<file path="config.mk">
export PLATFORM = ihp-sg13g2
export DESIGN_NAME = pdm_capture_ctrl
export DESIGN_NICKNAME = d
export VERILOG_FILES = /design/src/rtl/pdm_capture_ctrl.sv
export SDC_FILE = /design/constraint.sdc
export NUM_CORES = 1
export LEC_CHECK = 0
export BUFFER_PORTS_ARGS = -buffer_cell sg13g2_buf_2
export CORE_MARGIN = 30
export CORE_UTILIZATION = 38
export CTS_BUF_LIST = sg13g2_buf_2 sg13g2_buf_4 sg13g2_buf_8
export DETAILED_ROUTE_END_ITERATION = 8
export PLACE_DENSITY = 0.65
export SYNTH_ARGS = -nofsm -noshare
export SYNTH_HDL_FRONTEND = slang
export SYNTH_SLANG_ARGS = --single-unit
export TNS_END_PERCENT = 100
</file>
<file path="constraint.sdc">
create_clock -name clk -period 1.25 [get_ports clk]
set_input_delay 0.25 -clock clk [delete_from_list [all_inputs] [get_ports clk]]
set_output_delay 0.25 -clock clk [all_outputs]
set_load 0.01 [all_outputs]
</file>
<file path="src/rtl/pdm_capture_ctrl.sv">
// PDM capture sequencer: settle-sample discard, burst capture into a FWFT FIFO, watermark/done irq.
// Define PDM_CAPTURE_TRIGGER_EN to insert the ARMED state (sound-activated capture on |pcm_in| >= thresh).
module pdm_capture_ctrl #(
    parameter int DEPTH = 8,
    parameter int DW    = 16,
    parameter int CNTW  = 8
) (
    input  logic                   clk,
    input  logic                   rst_n,
    input  logic                   start,
    input  logic                   abort,
    input  logic [CNTW-1:0]        settle_n,
    input  logic [CNTW-1:0]        burst_n,
    input  logic [$clog2(DEPTH):0] watermark,
    input  logic [DW-1:0]          thresh,
    input  logic [DW-1:0]          pcm_in,
    input  logic                   pcm_valid,
    input  logic                   rd_en,
    output logic                   pdm_enable,
    output logic [DW-1:0]          rd_data,
    output logic [$clog2(DEPTH):0] level,
    output logic                   busy,
    output logic                   done,
    output logic                   overflow,
    output logic                   irq
);
    localparam int AW = $clog2(DEPTH);
    localparam int LW = AW + 1;

`ifdef PDM_CAPTURE_TRIGGER_EN
    typedef enum logic [1:0] {IDLE, SETTLE, ARMED, CAPTURE} state_t;
    localparam state_t RUN_ENTRY = ARMED;
`else
    typedef enum logic [1:0] {IDLE, SETTLE, CAPTURE} state_t;
    localparam state_t RUN_ENTRY = CAPTURE;
`endif

    state_t          state_reg;
    logic [CNTW-1:0] settle_reg;
    logic [CNTW-1:0] burst_reg;
    logic [CNTW-1:0] cap_reg;
    logic [AW-1:0]   wr_ptr_reg;
    logic [AW-1:0]   rd_ptr_reg;
    logic [LW-1:0]   level_reg;
    logic            done_reg;
    logic            overflow_reg;
    logic            pdm_enable_reg;
    logic            busy_reg;
    logic [DW-1:0]   mem [DEPTH];

    logic            pop;
    logic            full;
    logic            take;
    logic            push;
    logic            drop;
    logic            burst_hit;
    logic [CNTW-1:0] cap_inc;

`ifdef PDM_CAPTURE_TRIGGER_EN
    logic [DW-1:0] mag;
    // Two's-complement magnitude; the most negative code saturates to the positive maximum.
    assign mag = !pcm_in[DW-1] ? pcm_in :
                 (pcm_in == {1'b1, {(DW-1){1'b0}}}) ? {1'b0, {(DW-1){1'b1}}} :
                 (~pcm_in + 1'b1);
`else
    logic unused_thresh;
    assign unused_thresh = ^thresh;
`endif

    always_comb begin
        pop  = rd_en && (level_reg != '0);
        full = (level_reg == LW'(DEPTH));
        take = 1'b0;
        if (pcm_valid && !abort) begin
            if (state_reg == CAPTURE) take = 1'b1;
`ifdef PDM_CAPTURE_TRIGGER_EN
            if (state_reg == ARMED && mag >= thresh) take = 1'b1;
`endif
        end
        // A full FIFO still accepts the sample when a pop frees the slot in the same cycle.
        push      = take && (!full || pop);
        drop      = take && full && !pop;
        cap_inc   = (cap_reg == '1) ? cap_reg : cap_reg + 1'b1;
        burst_hit = take && (burst_reg != '0) && (cap_inc == burst_reg);
    end

    always_ff @(posedge clk) begin
        if (push) mem[wr_ptr_reg] <= pcm_in;
    end

    always_ff @(posedge clk) begin
        if (!rst_n) begin
            state_reg      <= IDLE;
            settle_reg     <= '0;
            burst_reg      <= '0;
            cap_reg        <= '0;
            wr_ptr_reg     <= '0;
            rd_ptr_reg     <= '0;
            level_reg      <= '0;
            done_reg       <= 1'b0;
            overflow_reg   <= 1'b0;
            pdm_enable_reg <= 1'b0;
            busy_reg       <= 1'b0;
        end else begin
            if (push) wr_ptr_reg <= wr_ptr_reg + 1'b1;
            if (pop)  rd_ptr_reg <= rd_ptr_reg + 1'b1;
            level_reg <= level_reg + LW'(push) - LW'(pop);
            if (drop) overflow_reg <= 1'b1;
            if (take) cap_reg <= cap_inc;

            case (state_reg)
                IDLE: begin
                    if (start) begin
                        settle_reg     <= settle_n;
                        burst_reg      <= burst_n;
                        cap_reg        <= '0;
                        done_reg       <= 1'b0;
                        overflow_reg   <= 1'b0;
                        pdm_enable_reg <= 1'b1;
                        busy_reg       <= 1'b1;
                        state_reg      <= (settle_n != '0) ? SETTLE : RUN_ENTRY;
                    end
                end
                SETTLE: begin
                    if (abort) begin
                        state_reg      <= IDLE;
                        pdm_enable_reg <= 1'b0;
                        busy_reg       <= 1'b0;
                    end else if (pcm_valid) begin
                        settle_reg <= settle_reg - 1'b1;
                        if (settle_reg == CNTW'(1)) state_reg <= RUN_ENTRY;
                    end
                end
`ifdef PDM_CAPTURE_TRIGGER_EN
                ARMED: begin
                    if (abort || burst_hit) begin
                        state_reg      <= IDLE;
                        pdm_enable_reg <= 1'b0;
                        busy_reg       <= 1'b0;
                        if (!abort) done_reg <= 1'b1;
                    end else if (take) begin
                        state_reg <= CAPTURE;
                    end
                end
`endif
                CAPTURE: begin
                    if (abort || burst_hit) begin
                        state_reg      <= IDLE;
                        pdm_enable_reg <= 1'b0;
                        busy_reg       <= 1'b0;
                        if (!abort) done_reg <= 1'b1;
                    end
                end
                default: begin
                    state_reg      <= IDLE;
                    pdm_enable_reg <= 1'b0;
                    busy_reg       <= 1'b0;
                end
            endcase
        end
    end

    assign rd_data    = (level_reg == '0) ? '0 : mem[rd_ptr_reg];
    assign level      = level_reg;
    assign pdm_enable = pdm_enable_reg;
    assign busy       = busy_reg;
    assign done       = done_reg;
    assign overflow   = overflow_reg;
    assign irq        = done_reg | ((watermark != '0) && (level_reg >= watermark));
endmodule

</file>
# Word level (Yosys, flattened, before mapping)
# Memories as Yosys holds them, arrays and structs flattened. A register that Yosys moved wholly into a read port is not among the register bits.
# Cells that the tools add are included.
# op_classes
mux	33
n_lt_le_gt_ge	1
reduce_logical	26
eq_ne	14
add_sub_neg	6
bitwise	1
# op_table
operator	count
$mux 8	7
$mux 16	1
$pmux 8 s2	1
$reduce_bool 8->1	2
$mux 1	13
$mux 2	6
$reduce_and 4->1	3
$ne 2x2->1 const B	5
$add 8x1->8 const B	1
$eq 8x1->1 const B	1
$eq 8x8->1	1
$eq 8x8->1 const B	1
$logic_and 1x1->1	8
$reduce_bool 4->1	2
$sub 8x1->8 const B	1
$add 3x1->3 const B	2
$mux 3	2
$ne 3x3->1 const B	2
$pmux 2 s3	1
$add 4x1->4	1
$eq 4x4->1 const B	1
$ge 4x4->1	1
$logic_not 4->1	1
$reduce_bool 2->1	2
other kinds (12)	15
# word_totals
reg_bits	39
n_memories	1
wordCells	92
input_bits	58
ramBits	128
# memory_table
memory	depth	width	rd	rd_ports_with_merged_regs	wr	line	text
mem	8	16	1	1	1	49	logic [DW-1:0] mem [DEPTH];

# Longest topological paths before layout
# depth
word_depth	8
ltp_mapped	10
ltp_nobuf	6

# Worst setup path before layout
# No wires, ideal clock.
# synth_path
path_type	register to register
startpoint	reg state_reg[1]
endpoint	mem mem[3][10]
slack_ns	-0.097
required_ns	1.128
arrival_time_ns	1.226
path_stages_with_launch	11
cell_sequence	dfrbpq_1 buf_16 inv_8 or4_1 buf_4 nor3_2 nand2_2 nor2_2 buf_8 buf_16 mux2_1
# synth_between
elab_chain_cells	6
# synth_rtl
item	line	text
start, declared	38	state_t state_reg;
start signal, assigned	121	state_reg <= (settle_n != '0) ? SETTLE : RUN_ENTRY;
$eq 2x2->1	75	if (state_reg == CAPTURE) take = 1'b1;
$mux 1	75	
$mux 1	74	if (pcm_valid && !abort) begin
$logic_and 1x1->1	81	push = take && (!full || pop);
$mux 1	88	if (push) mem[wr_ptr_reg] <= pcm_in;
$mux 1 (implied by the code)	88	
end, declared	49	
# Every way passes these cells.

==> run metrics <==
Worst IR Drop VDD=6.30 mV; die area=69900 µm²; Post-synth top cells=dfrbpq_1 (170), mux2_1 (121), nand2_1 (49); post-layout min period=1.42 ns; Post-synth top flop=dfrbpq_1; mapped cell area=15900 µm²; Top Ports=83; synth-to-layout area growth=25.5%; Syn Area/Cell=22.0 µm²; CTS tree=built; Metal3 WL=12200 µm; WP data required=1.00 ns; Yosys Warn Count=1; TritonCTS Buffers=between 40 and 50; Cell Count, Final, Fillers Out=1073; clk_skew=0.00910 ns; Setup crit end kind=primary output; DRT antenna net count=0; GP Congestion=0.493; row cnt=54; CP peak stage delay=between 0.2 and 0.25 ns; Via-to-Cell Ratio=~5.5; Port Buffers=66; most frequent cell after synthesis=dfrbpq_1; top register by number of flip-flops=mem; CP Cell Sequence=buf_8 -> buf_1 -> mux4_1 -> nand2_1 -> a21oi_2 -> buf_2; Synth top area share=52.5%; top cell type by total area after synthesis=dfrbpq_1; CP max stage cell=dfrbpq_2; HP Class=input pin to register; clk buf depth=3; max layer used=Metal4; height of the die=264 µm; RSZ-0062 raised after global routing=yes; vias in the first global route=between 6000 and 7000; crit path launch type=register; setup TNS=-11.44 ns; DR vias=5907; Initial Utilization=38.1%; outcome=finished, violations left; PwrDens=697 nW/µm²; post-synthesis instance total=721; tap cell count=0; Clock transition at path regs=0.03 ns; DP Cell Count=987; Clk Latency, worst-skew pair=~0.3 ns; largest net degree at the start of global routing=17; Detailed Route Iter0 Violations=221; wl on Metal2=15300 µm; CORE AREA=~42000 µm²; initial antenna violation count=0; Largest register FFs=128; worst setup margin=-0.166 ns; clock sinks=170; Final Hold Fails=0; Setup-failing EPs final=145; worst path arrival time=1.17 ns; Detailed Route WL=27800 µm; pins over their fanout limit=1; max cap viols=0; DRC Markers=0; CP max FO=6; htree depth=5; Net count, final=1123; final instance area=19900 µm²; Die Wd=264 µm; gr usage total=5.26%; failing checks=max-fanout violations, negative setup slack; period utilization=113%; Pleak=1.49 µW; Tot Pwr=~14000 µW; Synth area leaders=dfrbpq_1 (52%), mux2_1 (14%), mux4_1 (7.7%); Max Transition Viols Final=0; Antenna diodes=0; hpwl dp=20500 µm; share of cells above drive strength 1=22.9%; drt first pass iters=4; first-pass GRT wire length=~43000 µm; Slew headroom=between 90% and 100%; placed inst area=17900 µm²; crit path kind=register to primary output; WL Metal4=between 150 and 200 µm; Overflow after GRT=0; synthesis-stage register bit count=170; measured slew at the worst slew-check pin=between 0.2 and 0.25 ns; Fmax achieved=706 MHz; post-synth cell types=39; clk root buf=buf_8; sequential area share after synthesis=52.5%; WL per Instance=approximately 26 µm
[worst max-delay path, delay by kind of cell, from the launching register on]
family / cells / cell delay (ns)
AND/OR/NAND/NOR: 1 / 0.05
flip-flops: 1 / 0.22
AO/OA/AOI/OAI: 1 / 0.08
multiplexers: 1 / 0.22
buffers and inverters: 3 / 0.30
[layout by cell type (no fill, tap or decap), drive strengths merged, types with 5 or more instances in the layout]
| cell | instances |
|---|---|
| o21ai | 33 |
| nor2 | 33 |
| buf | 250 |
| nor4 | 10 |
| inv | 27 |
| dfrbpq | 170 |
| a22oi | 9 |
| and4 | 6 |
| nand2b | 23 |
| nand3 | 13 |
| tiehi | 170 |
| xnor2 | 7 |
| nor2b | 5 |
| a21oi | 45 |
| nand3b | 5 |
| mux4 | 32 |
| nand4 | 5 |
| nor3 | 15 |
| a221oi | 5 |
| mux2 | 133 |
| and2 | 8 |
| nand2 | 50 |
[repair_timing]
action	in CTS	in global routing
setup endpoints to repair	149	162
resized for setup	54	31
gates cloned	0	0
hold buffers	0	0
setup buffers	19	12
pin swaps	15	12
[where the power goes]
group,switching (µW),internal [µW]
Clock,1620,2890
Sequential,102,7730
Combinational,718,821
[through the flow]
| step | setup slack, ns | hold slack [ns] | util (%) |
|---|---|---|---|
| 6_report | -0.166 | 0.118 | 47.9 |
| 5_1_grt | -0.282 | 0.0862 | 47.9 |
| 4_1_cts | -0.204 | 0.0933 | 47.2 |
| 3_5_place_dp | -0.243 | 0.283 | 43.0 |
| 3_3_place_gp | -0.242 | 0.276 | 43.0 |
| 2_1_floorplan | -0.0780 | 0.287 | - |
[area by class of cell]
type,instances,area [µm²]
clock buffers,49,1160
clock inverters,10,54.4
fillers,2349,21700
inverters,17,107
multi-input cells,456,6590
flip-flops and latches,170,8340
tie cells,170,1230
repair buffers,201,2440
[kinds of logic (layout without fill, tap and decap cells)]
kind of cell / after synthesis / count (layout) / synth area share, %
AND/OR/NAND/NOR: 184 / 184 / 10.7
buffers and inverters: 94 / 277 / 6.97
flip-flops: 170 / 170 / 52.5
AO/OA/AOI/OAI: 96 / 96 / 5.85
multiplexers: 165 / 165 / 23.0
other: 1 / 170 / 0.0457
XOR/XNOR: 11 / 11 / 1.01
[final timing paths]
check | startpoint | endpoint | slack [ns] | cells after the start
worst max register to register | state_reg[0]$_SDFFE_PN0P_ | mem[5][2]$_DFFE_PP_ | -0.13 | 8
worst max-delay path | register | rd_data[1] | -0.17 | 6
worst min register to register | overflow$_SDFF_PN0_ | overflow$_SDFF_PN0_ | 0.29 | 2
worst min-delay path | burst_n[2] | burst_reg[2]$_SDFFE_PN0P_ | 0.12 | 3
[metal layers]
metal | vias up | track usage, %
Metal5 | - | 0
Metal4 | 0 | 0
Metal3 | 45 | 8.53
Metal2 | 2596 | 13.0
Metal1 | 3266 | -
No activity file was read; power rests on OpenSTA's default activity.
